$ cat config.mk
export PLATFORM = ihp-sg13g2
export DESIGN_NAME = qam_sym_mapper
export DESIGN_NICKNAME = d
export VERILOG_FILES = /design/src/rtl/qam_sym_mapper_pkg.sv /design/src/rtl/qam_level_map.sv /design/src/rtl/qam_sym_mapper.sv
export SDC_FILE = /design/constraint.sdc
export NUM_CORES = 1
export LEC_CHECK = 0
export BUFFER_PORTS_ARGS = -buffer_cell sg13g2_buf_2
export CORE_MARGIN = 24
export CORE_UTILIZATION = 41
export CTS_CLUSTER_DIAMETER = 200
export DETAILED_ROUTE_END_ITERATION = 16
export GPL_ROUTABILITY_DRIVEN = 0
export PLACE_DENSITY = 0.66
export SLEW_MARGIN = 10
export SYNTH_ARGS = -nofsm -noshare
export SYNTH_HDL_FRONTEND = slang
export SYNTH_SLANG_ARGS = --single-unit
$ cat constraint.sdc
create_clock -name sys_clk -period 1 [get_ports sys_clk]
set_input_delay 0.1 -clock sys_clk [delete_from_list [all_inputs] [get_ports sys_clk]]
set_output_delay 0.1 -clock sys_clk [all_outputs]
set_load 0.03 [all_outputs]
$ cat src/rtl/qam_sym_mapper_pkg.sv
// Shared types and helpers for the QAM symbol mapper.
package qam_sym_mapper_pkg;

  // Depth of the bit buffer between the byte input and the symbol extractor.
  localparam int unsigned SYM_BUF_BITS = 14;

  typedef enum logic [1:0] {
    QPSK  = 2'd0,
    QAM16 = 2'd1,
    QAM64 = 2'd2
  } qam_mode_t;

  // Bits consumed per symbol (k).
  function automatic logic [3:0] bits_per_sym(input qam_mode_t m);
    logic [3:0] k;
    case (m)
      QPSK:    k = 4'd2;
      QAM64:   k = 4'd6;
      default: k = 4'd4;
    endcase
    return k;
  endfunction

  // Map the raw mode input onto a supported mode; code 3 and unsupported 64-QAM fall to 16-QAM.
  function automatic qam_mode_t decode_mode(input logic [1:0] m, input logic allow_64);
    qam_mode_t r;
    case (m)
      2'd0:    r = QPSK;
      2'd2:    r = allow_64 ? QAM64 : QAM16;
      default: r = QAM16;
    endcase
    return r;
  endfunction

  // Gray-to-binary for up to 3 bits; leading zeros leave narrower fields unchanged.
  function automatic logic [2:0] gray2bin(input logic [2:0] g);
    return {g[2], g[2] ^ g[1], g[2] ^ g[1] ^ g[0]};
  endfunction

endpackage

$ cat src/rtl/qam_level_map.sv
// Combinational axis-level mapper: top-aligned 6-bit field -> signed odd-integer I/Q levels.
// QAM_GRAY_EN selects Gray-decoded axis fields; default is natural binary.
module qam_level_map
  import qam_sym_mapper_pkg::*;
(
  input  logic [5:0]        field_i,
  input  qam_mode_t         mode_i,
  output logic signed [3:0] lvl_i_o,
  output logic signed [3:0] lvl_q_o
);

  logic [2:0]        raw_i, raw_q;
  logic [2:0]        n_i, n_q;
  logic [3:0]        ofs;
  logic signed [4:0] full_i, full_q;

  // Split the field into the I (first half) and Q (second half) axis bits.
  always_comb begin
    raw_i = '0;
    raw_q = '0;
    ofs   = 4'd3;
    case (mode_i)
      QPSK: begin
        raw_i = {2'b00, field_i[5]};
        raw_q = {2'b00, field_i[4]};
        ofs   = 4'd1;
      end
      QAM64: begin
        raw_i = field_i[5:3];
        raw_q = field_i[2:0];
        ofs   = 4'd7;
      end
      default: begin
        raw_i = {1'b0, field_i[5:4]};
        raw_q = {1'b0, field_i[3:2]};
        ofs   = 4'd3;
      end
    endcase
  end

`ifdef QAM_GRAY_EN
  assign n_i = gray2bin(raw_i);
  assign n_q = gray2bin(raw_q);
`else
  assign n_i = raw_i;
  assign n_q = raw_q;
`endif

  // level = 2n - (2^b - 1), always within -7..+7
  always_comb begin
    full_i  = $signed({1'b0, n_i, 1'b0}) - $signed({1'b0, ofs});
    full_q  = $signed({1'b0, n_q, 1'b0}) - $signed({1'b0, ofs});
    lvl_i_o = full_i[3:0];
    lvl_q_o = full_q[3:0];
  end

endmodule

$ cat src/rtl/qam_sym_mapper.sv
// Multi-mode QAM symbol mapper: bytes in over valid/ready, MSB-first k-bit symbols out as
// signed I/Q levels at the sample rate, with SPS-1 zero-stuffed samples per symbol.
// Build option: QAM_GRAY_EN (Gray-coded axis fields, handled in qam_level_map).
module qam_sym_mapper
  import qam_sym_mapper_pkg::*;
#(
  parameter int unsigned MOD_WIDTH = 4,
  parameter int unsigned SPS       = 4
) (
  input  logic                        sys_clk,
  input  logic                        sys_rst_n,
  input  logic [1:0]                  mode,
  input  logic [7:0]                  s_tdata,
  input  logic                        s_tvalid,
  output logic                        s_tready,
  input  logic                        sample_en,
  output logic signed [MOD_WIDTH-1:0] m_i,
  output logic signed [MOD_WIDTH-1:0] m_q,
  output logic                        m_valid,
  output logic                        m_zero,
  output logic                        underflow
);

  localparam int unsigned PhW = (SPS > 1) ? $clog2(SPS) : 1;
  localparam logic [PhW-1:0] PhLast = PhW'(SPS - 1);
  localparam logic Allow64 = (MOD_WIDTH >= 4);

  logic [SYM_BUF_BITS-1:0] buf_q, buf_d, buf_sh;
  logic [3:0]              cnt_q, cnt_d, cnt_sh;
  logic [PhW-1:0]          ph_q, ph_d;
  qam_mode_t               mode_q, mode_d;
  logic                    rdy_q;

  logic signed [MOD_WIDTH-1:0] m_i_q, m_i_d, m_q_q, m_q_d;
  logic                        m_valid_q, m_valid_d;
  logic                        m_zero_q, m_zero_d;
  logic                        underflow_q, underflow_d;

  logic [3:0]        k;
  logic              slot, ext, acc;
  logic signed [3:0] lvl_i, lvl_q;

  assign k        = bits_per_sym(mode_q);
  assign slot     = sample_en && (ph_q == '0);
  assign ext      = slot && (cnt_q >= k);
  // No combinational path from s_tvalid; the <=6 limit guarantees room for a full byte.
  assign s_tready = rdy_q && (cnt_q <= 4'd6);
  assign acc      = s_tvalid && s_tready;

  qam_level_map u_level_map (
    .field_i (buf_q[SYM_BUF_BITS-1 -: 6]),
    .mode_i  (mode_q),
    .lvl_i_o (lvl_i),
    .lvl_q_o (lvl_q)
  );

  // Buffer/count/phase/mode next state: extract from the top first, then append below.
  always_comb begin
    buf_sh = ext ? (buf_q << k) : buf_q;
    cnt_sh = ext ? (cnt_q - k) : cnt_q;
    buf_d  = buf_sh;
    cnt_d  = cnt_sh;
    if (acc) begin
      buf_d = buf_sh | (SYM_BUF_BITS'(s_tdata) << (4'd6 - cnt_sh));
      cnt_d = cnt_sh + 4'd8;
    end
    ph_d = ph_q;
    if (sample_en) begin
      ph_d = (ph_q == PhLast) ? '0 : ph_q + PhW'(1);
    end
    // Only switch modes with an empty buffer so residual bits keep their packing mode.
    mode_d = mode_q;
    if (slot && (cnt_q == 4'd0)) begin
      mode_d = decode_mode(mode, Allow64);
    end
  end

  // Output sample next state; data holds between sample ticks, valid/underflow pulse.
  always_comb begin
    m_i_d       = m_i_q;
    m_q_d       = m_q_q;
    m_zero_d    = m_zero_q;
    m_valid_d   = 1'b0;
    underflow_d = 1'b0;
    if (sample_en) begin
      m_valid_d   = 1'b1;
      m_i_d       = ext ? MOD_WIDTH'(lvl_i) : '0;
      m_q_d       = ext ? MOD_WIDTH'(lvl_q) : '0;
      m_zero_d    = !ext;
      underflow_d = slot && !ext;
    end
  end

  // State and output registers.
  always_ff @(posedge sys_clk or negedge sys_rst_n) begin
    if (!sys_rst_n) begin
      buf_q       <= '0;
      cnt_q       <= '0;
      ph_q        <= '0;
      mode_q      <= QAM16;
      rdy_q       <= 1'b0;
      m_i_q       <= '0;
      m_q_q       <= '0;
      m_valid_q   <= 1'b0;
      m_zero_q    <= 1'b0;
      underflow_q <= 1'b0;
    end else begin
      buf_q       <= buf_d;
      cnt_q       <= cnt_d;
      ph_q        <= ph_d;
      mode_q      <= mode_d;
      rdy_q       <= 1'b1;
      m_i_q       <= m_i_d;
      m_q_q       <= m_q_d;
      m_valid_q   <= m_valid_d;
      m_zero_q    <= m_zero_d;
      underflow_q <= underflow_d;
    end
  end

  assign m_i       = m_i_q;
  assign m_q       = m_q_q;
  assign m_valid   = m_valid_q;
  assign m_zero    = m_zero_q;
  assign underflow = underflow_q;

endmodule

==> Word level (Yosys, flattened, before mapping) <==
Index checks and enable logic that the tools add are counted.
{ "op_classes": {"n_addsub": 6, "magnitude_cmp": 2, "n_eq_ne": 3, "shift": 2, "mux": 14, "bitwise_logic": 1, "n_reduce_logical": 11} }
{ "op_table": {"columns": ["operator", "count"], "rows": [
  ["$mux 14", 2],
  ["$pmux 3 s2", 4],
  ["$mux 4", 4],
  ["$or 14x14->14", 1],
  ["$shl 14x4->14", 1],
  ["$shl 8x4->14", 1],
  ["$sub 4x3->4", 2],
  ["$eq 2x2->1 const B", 3],
  ["$logic_and 1x1->1", 6],
  ["$logic_not 2->1", 3],
  ["$add 4x4->4 const B", 1],
  ["$ge 4x4->1", 1],
  ["$le 4x3->1 const B", 1],
  ["$logic_not 4->1", 1],
  ["$pmux 2 s2", 1],
  ["$sub 3x4->4 const A", 1],
  ["$sub 4x4->4", 1],
  ["$add 2x1->2 const B", 1],
  ["$mux 1", 2],
  ["$mux 2", 1],
  ["$logic_not 1->1", 1]
]} }
{ "totals": {"ff_bits": 34, "inputBits": 14, "output_inout_bits": 12, "elab_cells": 49} }

==> Longest topological paths before layout <==
Gate-level depths: netlist of run 1.
{ "depth": {"ltp_word": 9, "mapped_depth": 9, "mapped_depth_nobuf": 7} }

==> Hierarchy <==
A second synthesis of run 1 with hierarchy kept.
{ "hier_totals": {"cells_unflattened": 239, "area_unflattened_um2": 3626.5} }
{ "modules_own_cells": {"columns": ["module", "instances", "cells_each", "area_each_um2", "seq_area_each_um2"], "rows": [
  ["qam_sym_mapper", 1, 220, 3452.3, 1616.6],
  ["qam_level_map", 1, 19, 174.2, 0.0]
]} }

==> Worst setup path before layout of run 1 <==
OpenSTA, ideal clock, no wires.
{ "synth_timing": {"path_type": "reg2reg", "from": "register cnt_q[3]", "to": "register buf_q[6]", "setup_time_ns": 0.129, "arrival_time_ns": 0.987, "required_ns": 0.871, "path_slack_ns": -0.117, "stages_incl_launch_ff": 7, "path_buffers": 1, "period_less_slack_ns": 1.117, "path_cell_list": "dfrbpq_1 > buf_8 > nor2b_1 > and2_1 > nor2b_2 > a221oi_1 > o21ai_1"} }
{ "synth_via": {"word_cells_on_any_way": 12, "classes_between": "add/sub: 2; order compare: 2; shift: 1; mux: 3; bitwise: 1; reduce/logical: 3"} }
{ "synth_rtl": {"columns": ["item", "line_no", "text"], "rows": [
  ["start: declaration", "qam_sym_mapper.sv:29", "logic [3:0] cnt_q, cnt_d, cnt_sh;"],
  ["start signal: assignment", "qam_sym_mapper.sv:109", "cnt_q <= cnt_d;"],
  ["$le 4x3->1", "qam_sym_mapper.sv:47", "assign s_tready = rdy_q && (cnt_q <= 4'd6);"],
  ["$logic_and 1x1->1", "qam_sym_mapper.sv:47", null],
  ["net s_tready", "qam_sym_mapper.sv:15", "output logic s_tready,"],
  ["$logic_and 1x1->1", "qam_sym_mapper.sv:48", "assign acc = s_tvalid && s_tready;"],
  ["$mux 14", "qam_sym_mapper.sv:63", "if (acc) begin"],
  ["net buf_d[6]", "qam_sym_mapper.sv:28", "logic [SYM_BUF_BITS-1:0] buf_q, buf_d, buf_sh;"],
  ["end signal: assignment", "qam_sym_mapper.sv:108", "buf_q <= buf_d;"],
  ["end: declaration", "qam_sym_mapper.sv:28", null]
]} }
The timed path passes the listed nets, and every way through them passes these cells.
A chain may end at the register's enable or synchronous reset.

==> Final worst setup path of run 1 <==
{ "layout_timing": {"from": "register cnt_q[1]", "to": "register buf_q[6]"} }
{ "layout_via": {"elab_chain_len": 7, "word_cells_on_any_way": 12, "classes_between": "add/sub: 2; order compare: 2; shift: 1; mux: 3; bitwise: 1; reduce/logical: 3"} }
{ "layout_lines": {"columns": ["item", "line_no", "text"], "rows": [
  ["$ge 4x4->1", "qam_sym_mapper.sv:45", "assign ext = slot && (cnt_q >= k);"],
  ["$logic_and 1x1->1", "qam_sym_mapper.sv:45", null],
  ["$mux 4", "qam_sym_mapper.sv:60", "cnt_sh = ext ? (cnt_q - k) : cnt_q;"],
  ["$sub 3x4->4", "qam_sym_mapper.sv:64", "buf_d = buf_sh | (SYM_BUF_BITS'(s_tdata) << (4'd6 - cnt_sh));"],
  ["$shl 8x4->14", "qam_sym_mapper.sv:64", null],
  ["$or 14x14->14", "qam_sym_mapper.sv:64", null],
  ["$mux 14 (*)", "qam_sym_mapper.sv:63", null],
  ["net buf_d[6]", "qam_sym_mapper.sv:28", null]
]} }
The timed path passes the listed nets; every way through them passes the cells marked *.

==> results of run 1 <==
==> power by group through the flow <==
stage	Sequential (mW)	Clock [mW]	Combinational [mW]
6_report	2.74	0.729	3.19
5_1_grt	2.80	0.822	3.51
4_1_cts	2.73	0.752	2.96
3_5_place_dp	2.73	0	2.80
3_3_place_gp	2.72	0	2.76
2_1_floorplan	2.76	0	1.75
==> critical path: cells and delay by family, from the launching register on <==
kind	cells	cell delay [ps]
buf+inv	3	250
xor+xnor	1	100
compound gates	3	340
flops	1	200
simple gates	2	130
==> flip-flops by register name, summed over array words and instances (netlist names) <==
register   count
buf_q         14
m_i            4
cnt_q          3
m_q            3
mode_q         2
ph_q           2
m_valid        1
m_zero         1
rdy_q          1
underflow      1
==> cells in the final DEF (no fill, tap or decap), types with 2 or more instances in the layout <==
cell       n
a21o_1     7
a21oi_1   23
a21oi_2    4
a221oi_1   7
a22oi_1    4
and2_1     5
and2_2     2
buf_1     63
buf_2     40
buf_4     12
buf_8     13
dfrbpq_1  26
dfrbpq_2   6
inv_1     10
mux2_1     8
nand2_1   23
nand2_2    6
nand2b_1  12
nand3_1   19
nand4_1    2
nor2_1    21
nor2_2     2
nor2b_1    4
nor2b_2    8
o21ai_1   30
xor2_1     2
==> cell families after synthesis <==
| family | count (synthesis) |
|---|---|
| flip-flops | 32 |
| AND/OR/NAND/NOR | 110 |
| AO/OA/AOI/OAI | 75 |
| other | 1 |
| buffers and inverters | 27 |
| XOR/XNOR | 3 |
| multiplexers | 8 |
==> how the worst max path moves through the flow <==
stage          startpoint       end  cells past startpoint
4_1_cts         mode_q[1]  buf_q[7]                      7
3_3_place_gp     cnt_q[2]  buf_q[6]                      6
3_5_place_dp    mode_q[1]  buf_q[6]                      7
5_1_grt          cnt_q[1]  buf_q[6]                      9
2_1_floorplan    cnt_q[1]  buf_q[6]                      9
6_report         cnt_q[1]  buf_q[6]                      9
==> final cells by class <==
type | count | share of cell area, %
timing repair buffer | 113 | 23.0
inverter | 12 | 1.47
sequential | 32 | 32.0
multi-input combinational | 196 | 39.7
clock buffer | 16 | 3.68
tie | 1 | 0.147
==> per-layer routing <==
layer / global-route usage (%) / up-vias
Metal5: 0 / -
Metal1: - / 1138
Metal4: 0.344 / 3
Metal2: 14.0 / 897
Metal3: 9.37 / 68
==> what timing repair did <==
item / CTS / global route
setup buffers: 6 / 12
pin swaps: 8 / 19
resized for setup: 18 / 20
setup endpoints to repair: 22 / 25
hold buffers: 1 / 0
hold endpoints to repair: 1 / 0
==> metrics by stage <==
step	setup WS, ps	TNS (ps)	cell area, um2	cells	hold slack (ps)
6_report	-148	-1560	4940	370	45.2
3_5_place_dp	-194	-1890	4430	335	241
5_1_grt	-223	-3430	4940	370	34.5
2_1_floorplan	-4.85	-7.44	3750	256	132
4_1_cts	-99.9	-1260	4760	358	27.1
3_3_place_gp	-136	-1450	4430	335	240
==> results.yml, run 1 <==
place:
  dp_hpwl_um: 6120
  port_buffers: 25
synth:
  synth_area_um2: 3740
  synth_fp_nets: 270
  synthDominantCellAreaShare_pct: 41.9
  yosys_register_bits: 32
  yosysUniqueCellTypes: 32
  yosysMostFrequentCell: "dfrbpq_1"
  synthFlopType: "dfrbpq_1"
  avgSynthCellArea_um2: 14.6
  synth.area.mux_share_pct: 3.88
  synth_comb_area_leader: "simple AND/OR/NAND/NOR gates"
  synthSimpleGateAreaFrac_pct: 25.2
  synth_commonest_cells: "dfrbpq_1, o21ai_1, nand2_1, a21oi_1, nor2_1"
  syn_inst: 256
  synth_compound_area_share_pct: 20.4
  seq_area_frac_synth_pct: 41.9
  synth_largest_area_cell: "dfrbpq_1"
  synth_area_leaders: "dfrbpq_1, o21ai_1, a21oi_1"
  yosys_warnings: 1
  synth-xor-area-share_pct: 1.16
power_and_ir_drop:
  power.switching_fraction_pct: 33.2
  finalPower_mw: 6.65
  net-switching-power_mw: 2.21
  p_seq_share_pct: 41.1
  p_leak_nw: 259
  worst_ir_drop_vdd_mv: 12.3
  p_per_area_nw_per_um2: 1350
  p_clk_share_pct: 10.9
  internal_power_mw: 4.44
  combPwrFrac_pct: 47.9
timing:
  slew_headroom_pct: 91.1
  drv_fanout: 0
  finalCritPeriodShare_pct: 115
  setup_viol: 21
  rsz0062_at_grt: "yes"
  setup_ws_ps: -148
  fmax_ghz: 0.871
  layout_min_cycle_time_ps: 1150
  worstMarginPinSlew_ps: 224
  slew_viol_final: 0
  fin_skew_ps: 7.27
  finalHoldViolCount: 0
final_layout:
  drive_gt1_share_pct: 26.2
  area_delta_synth_final_pct: 32.0
  final_util_pct: 57.3
  multi_input_area_um2: 1960
  fillers: 496
  num-nets-final: 379
  seq_area_um2: 1580
  n_antenna_cell: 0
detailed_routing:
  wl_metal2_um: 4120
  wl_metal4_um: 346
  first_pass_iters: 4
  vias: 2106
  antenna_left: 0
  drtIter0Drc: 156
  viasPerCell: 5.69
  wl_per_cell_um: 21.9
  drc: 0
  totalWireLength_um: 8090
  topRoutingLayerUsed: "Metal5"
  routed-wl-metal3_um: 3610
critical_path:
  r2r_start: "cnt_q[1]"
  crit_path_cell_trace: "buf_1 > xor2_1 > nand2_1 > a21oi_2 > buf_1 > nor2b_2 > buf_8 > a221oi_1 > o21ai_1"
  slowest_stage: "dfrbpq_2"
  r2r-end: "buf_q[6]"
  arrival_ps: 1260
  start_kind: "flop"
  r2r_setup_slack_ps: -150
  timing.critical_path.mode_cell: "buf_1"
  critPathKind: "flop to flop"
  end_kind: "flop"
  critPathRequiredTime_ps: 1110
  crit_fanout: 8
  r2r_cells: 9
  cpPeakStageDelay_ps: 200
grt:
  grt_max_degree: 9
  grt_pass1_vias: 2149
  grt_usage_pct: 5.77
  grt_pass1_wl_um: 13000
  overflow: 0
  antenna_found_initial: 0
worst_hold_path:
  hold_path_end: "mode_q[1]"
  min_path_cells: 3
  min_path_type: "primary input to flop"
  hp-start: "mode[1]"
clock_tree:
  clockBufferDepth: 2
  clk_pin_slew_ps: 40
  cts.sinks: 32
  cts-root-buf: "buf_4"
  clock_latency_ps: 230
  cts_tree: "done"
  cts_made_buffers: 9
  htreeDepth: 3
floorplan:
  die_x_um: 144
  die-area_um2: 20600
  rows: 24
  ioPinCount: 26
  die_y_um: 144
  start_util_pct: 43.4
  well_tap_count: 0
  core-area_um2: 8620
run_status:
  status: "finished with violations"
  violations: "setup timing"
job:
  cap_violations: 0
No activity file was read; power rests on OpenSTA's default activity.
==> run 2, diff against run 1 <==
- PLACE_DENSITY: 0.66 -> 0.64
- clock period: 1 -> 1.1 ns (I/O delays scaled with it)
==> run 2 against run 1 <==
  * The flow still finishes with violations (setup timing)
  * Critical path depth is 1 lower
  * Power shrank 15%
  * Non-clock buffer count is 9 lower
  * Utilization is 3.0 points lower
  * Via count down 3.3%
  * Routed wire length decreased by 5.3%
==> results.yml, run 2 (synthesized netlist as in run 1, its figures left out) <==
clock_tree:
  cts_tree: "done"
  htreeDepth: 3
  cts.sinks: 32
  cts_made_buffers: 9
  cts-root-buf: "buf_4"
  clockBufferDepth: 2
  clk_pin_slew_ps: 30
  clock_latency_ps: 230
grt:
  grt_pass1_vias: 2010
  antenna_found_initial: 0
  overflow: 0
  grt_usage_pct: 5.39
  grt_pass1_wl_um: 12100
  grt_max_degree: 9
timing:
  setup_viol: 6
  worstMarginPinSlew_ps: 179
  finalCritPeriodShare_pct: 103
  fin_skew_ps: 5.37
  layout_min_cycle_time_ps: 1130
  setup_tns_ps: -106
  fmax_ghz: 0.883
  setup_ws_ps: -32.3
  slew_viol_final: 0
  drv_fanout: 0
  rsz0062_at_grt: "yes"
  finalHoldViolCount: 0
  fin_hold_ws_ps: 53.3
  slew_headroom_pct: 92.9
floorplan:
  core-area_um2: 8620
  start_util_pct: 43.4
  die-area_um2: 20600
  well_tap_count: 0
  ioPinCount: 26
  die_x_um: 144
  rows: 24
  die_y_um: 144
run_status:
  violations: "setup timing"
  status: "finished with violations"
final_layout:
  final_cells: 354
  n_antenna_cell: 0
  drive_gt1_share_pct: 25.4
  num-nets-final: 370
  fillers: 505
  mostFrequentLayoutCell: "buf_1"
  multi_input_area_um2: 1950
  final_cell_mix: "buf_1, buf_2, o21ai_1"
  area_delta_synth_final_pct: 25.1
  largest_reg_flops: 14
  seq_area_um2: 1580
  largest_register: "buf_q"
place:
  port_buffers: 25
  dp.cells: 331
  dp_hpwl_um: 5990
  place_ws_ps: -165
detailed_routing:
  drtIter0Drc: 122
  wl_per_cell_um: 21.6
  totalWireLength_um: 7660
  drc: 0
  first_pass_iters: 4
  vias: 2037
  wl_metal2_um: 3880
  routed-wl-metal3_um: 3430
  viasPerCell: 5.75
  wl_metal4_um: 343
  antenna_left: 0
job:
  cap_violations: 0
critical_path:
  slowest_stage: "dfrbpq_2"
  r2r_setup_slack_ps: -30
  arrival_ps: 1240
  crit_path_cell_trace: "nor2_2 > nand2_2 > buf_2 > a21oi_1 > a221oi_1 > buf_2 > a221oi_1 > o21ai_1"
  crit_fanout: 5
  cpPeakStageDelay_ps: 210
  critPathKind: "flop to flop"
  critPathRequiredTime_ps: 1200
  start_kind: "flop"
  end_kind: "flop"
worst_hold_path:
  min_path_type: "primary input to flop"
power_and_ir_drop:
  p_leak_nw: 271
  finalPower_mw: 5.64
  worst_ir_drop_vdd_mv: 7.94
  p_per_area_nw_per_um2: 1210
[run 2: cell count changes in the layout (fill, tap and decap cells not counted), moves of 3 or more]
cell | before | now
nor2b_1 | 4 | 8
buf_2 | 40 | 46
buf_1 | 63 | 50
nor2b_2 | 8 | 4
buf_8 | 13 | 5
a21oi_2 | 4 | 7
a21oi_1 | 23 | 20
[run 2: area by class of cell]
class | instances | area share (%)
tie | 1 | 0.155
multi-input combinational | 196 | 41.6
inverter | 12 | 1.55
timing repair buffer | 104 | 20.2
sequential | 32 | 33.7
clock buffer | 9 | 2.79
[run 2: critical path, delay by kind of cell (launching register included)]
kind,cells,cell delay (ps)
buffers and inverters,2,210
DFF,1,210
AOI/OAI and AO/OA,4,350
and+or+nand+nor,2,240
[run 2: stage by stage]
step           instance area [um2]  utilization [%]
6_report                      4680             54.3
3_3_place_gp                  4290             49.8
5_1_grt                       4680             54.3
4_1_cts                       4540             52.6
3_5_place_dp                  4290             49.8
2_1_floorplan                 3740                -
[run 2: layer usage]
| metal | part of all wire (%) | track usage [%] | up-vias |
|---|---|---|---|
| Metal4 | 4.5 | 0.0687 | 0 |
| Metal1 | - | - | 1111 |
| Metal3 | 45 | 8.33 | 49 |
| Metal5 | 0 | 0 | - |
| Metal2 | 51 | 13.8 | 877 |
[run 2: where the power goes]
| group | switching (mW) | internal, mW |
|---|---|---|
| registers | 0.255 | 2.22 |
| logic | 1.38 | 1.23 |
| clock network | 0.262 | 0.298 |
[run 2: repair_timing]
item                       CTS  global route
gates resized for setup     13            23
hold endpoints to repair     0             1
setup buffers                9             5
pin swaps                    9            18
hold buffers                 0             1
setup endpoints to repair   20            22
[run 2: path summary, 6_finish.rpt]
| check | startpoint | to | cells after the start |
|---|---|---|---|
| setup / recovery | cnt_q[2] | buf_q[6] | 8 |
| hold / removal | mode[1] | mode_q[1] | 3 |
| setup reg to reg | cnt_q[2] | buf_q[6] | 8 |
| hold reg to reg | m_q[1] | m_q[1] | 2 |
| max in group asynchronous | sys_rst_n | buf_q[13] | 3 |
| min in group asynchronous | sys_rst_n | mode_q[0] | 1 |
==> run 3, diff against run 2 <==
- MAX_ROUTING_LAYER: not set -> Metal4
==> run 3 against run 2 <==
  * The flow still finishes with violations (setup timing)
  * Clock power about the same
  * Utilization shrank 0.084 points
  * Die area unchanged
  * Clock skew grew 0.93 ps
  * Critical path depth decreased by 1
  * Count of clock-buffer cells in the layout unchanged
  * Worst setup slack improved by 8.1 ps
  * Final cell count decreased by 0.28%
==> results.yml, run 3 (synthesized netlist as in run 1, its figures left out) <==
critical_path:
  critPathKind: "flop to flop"
  crit_path_cell_trace: "nor2b_2 > and2_2 > nand2_2 > buf_1 > a221oi_1 > buf_2 > o21ai_1"
  slowest_stage: "dfrbpq_2"
  cpPeakStageDelay_ps: 200
  start_kind: "flop"
  critPathRequiredTime_ps: 1200
  crit_fanout: 6
  end_kind: "flop"
  arrival_ps: 1230
grt:
  grt_pass1_vias: 2018
  grt_pass1_wl_um: 12200
  antenna_found_initial: 0
  overflow: 0
  grt_max_degree: 9
  grt_usage_pct: 7.48
place:
  dp_hpwl_um: 5990
  port_buffers: 25
floorplan:
  die_y_um: 144
  well_tap_count: 0
  core-area_um2: 8620
  rows: 24
  die_x_um: 144
  ioPinCount: 26
  die-area_um2: 20600
  start_util_pct: 43.4
detailed_routing:
  drtIter0Drc: 97
  viasPerCell: 5.75
  vias: 2031
  first_pass_iters: 4
  totalWireLength_um: 7640
  wl_per_cell_um: 21.6
  drc: 0
  antenna_left: 0
clock_tree:
  htreeDepth: 3
  cts-root-buf: "buf_4"
  clockBufferDepth: 2
  cts_tree: "done"
  cts_made_buffers: 9
  clock_latency_ps: 230
  clk_pin_slew_ps: 40
  cts.sinks: 32
timing:
  fin_hold_ws_ps: 54.5
  fmax_ghz: 0.890
  slew_headroom_pct: 93.0
  finalHoldViolCount: 0
  finalCritPeriodShare_pct: 102
  worstMarginPinSlew_ps: 177
  drv_fanout: 0
  rsz0062_at_grt: "yes"
  setup_ws_ps: -24.2
  setup_viol: 6
  setup_tns_ps: -85.1
  layout_min_cycle_time_ps: 1120
  fin_skew_ps: 6.30
  slew_viol_final: 0
final_layout:
  num-nets-final: 369
  largest_reg_flops: 14
  mostFrequentLayoutCell: "buf_1"
  n_antenna_cell: 0
  final_cell_mix: "buf_1, buf_2, o21ai_1"
  fillers: 506
  area_delta_synth_final_pct: 24.9
  drive_gt1_share_pct: 25.5
  largest_register: "buf_q"
power_and_ir_drop:
  p_per_area_nw_per_um2: 1210
  p_leak_nw: 271
  worst_ir_drop_vdd_mv: 7.92
run_status:
  violations: "setup timing"
  status: "finished with violations"
job:
  cap_violations: 0
worst_hold_path:
  min_path_type: "primary input to flop"
==> run 3: changes by cell type in the layout (fill, tap and decap cells not counted), sizes merged <==
cell / change
buf: -1
==> run 3: worst max-delay path: cells and delay by family (launching register included) <==
family	cells	cell delay [ps]
buffers and inverters	2	220
AND/OR/NAND/NOR	3	370
AO/OA/AOI/OAI	2	200
flip-flops	1	200
==> run 3: path summary, 6_finish.rpt <==
path                             endpoint       from  cells past startpoint  slack (ps)
max in group asynchronous       buf_q[13]  sys_rst_n                      3         670
min in group asynchronous       mode_q[0]  sys_rst_n                      1         100
worst max register to register   buf_q[6]  mode_q[0]                      7         -20
worst min register to register     m_q[1]     m_q[1]                      2         290
worst max-delay path             buf_q[6]  mode_q[0]                      7         -20
worst min-delay path            mode_q[1]    mode[1]                      3          50
==> run 3: routing by layer <==
metal	vias up	routed length, um	global-route usage (%)
Metal1	1107	-	-
Metal2	887	3910	13.7
Metal3	37	3430	8.37
Metal4	0	293	0.0687
Metal5	-	0	-
==> run 3: area by class of cell <==
class	instances	area, um2	share of cell area (%)
inverter	12	72.6	1.55
multi-input combinational	196	1950	41.7
sequential	32	1580	33.7
timing repair buffer	103	936	20.0
tie	1	7.26	0.155
clock buffer	9	131	2.80
==> run 3: per-stage QoR <==
stage / total power [mW] / utilization, % / cells / cell area [um2] / setup WS [ps]
after CTS: 5.51 / 52.6 / 349 / 4540 / -18.5
after floorplan: 4.09 / - / 256 / 3740 / 51.8
after detailed placement: 4.81 / 49.8 / 331 / 4290 / -165
after global routing: 6.04 / 54.2 / 353 / 4670 / -126
final: 5.64 / 54.2 / 353 / 4670 / -24.2
after global placement: 4.79 / 49.8 / 331 / 4290 / -160
==> run 3: timing repair <==
| item | 4_1_cts | 5_1_grt |
|---|---|---|
| cloned | 0 | 0 |
| endpoints found under the hold margin | 0 | 1 |
| setup endpoints to repair | 20 | 22 |
| gates resized for setup | 13 | 22 |
| setup buffers | 9 | 4 |
| hold buffers | 0 | 1 |
| pin swaps | 9 | 16 |
==> run 3: power by group <==
part | internal, mW | switching, mW
sequential | 2.22 | 0.258
clock | 0.298 | 0.263
combinational | 1.23 | 1.37
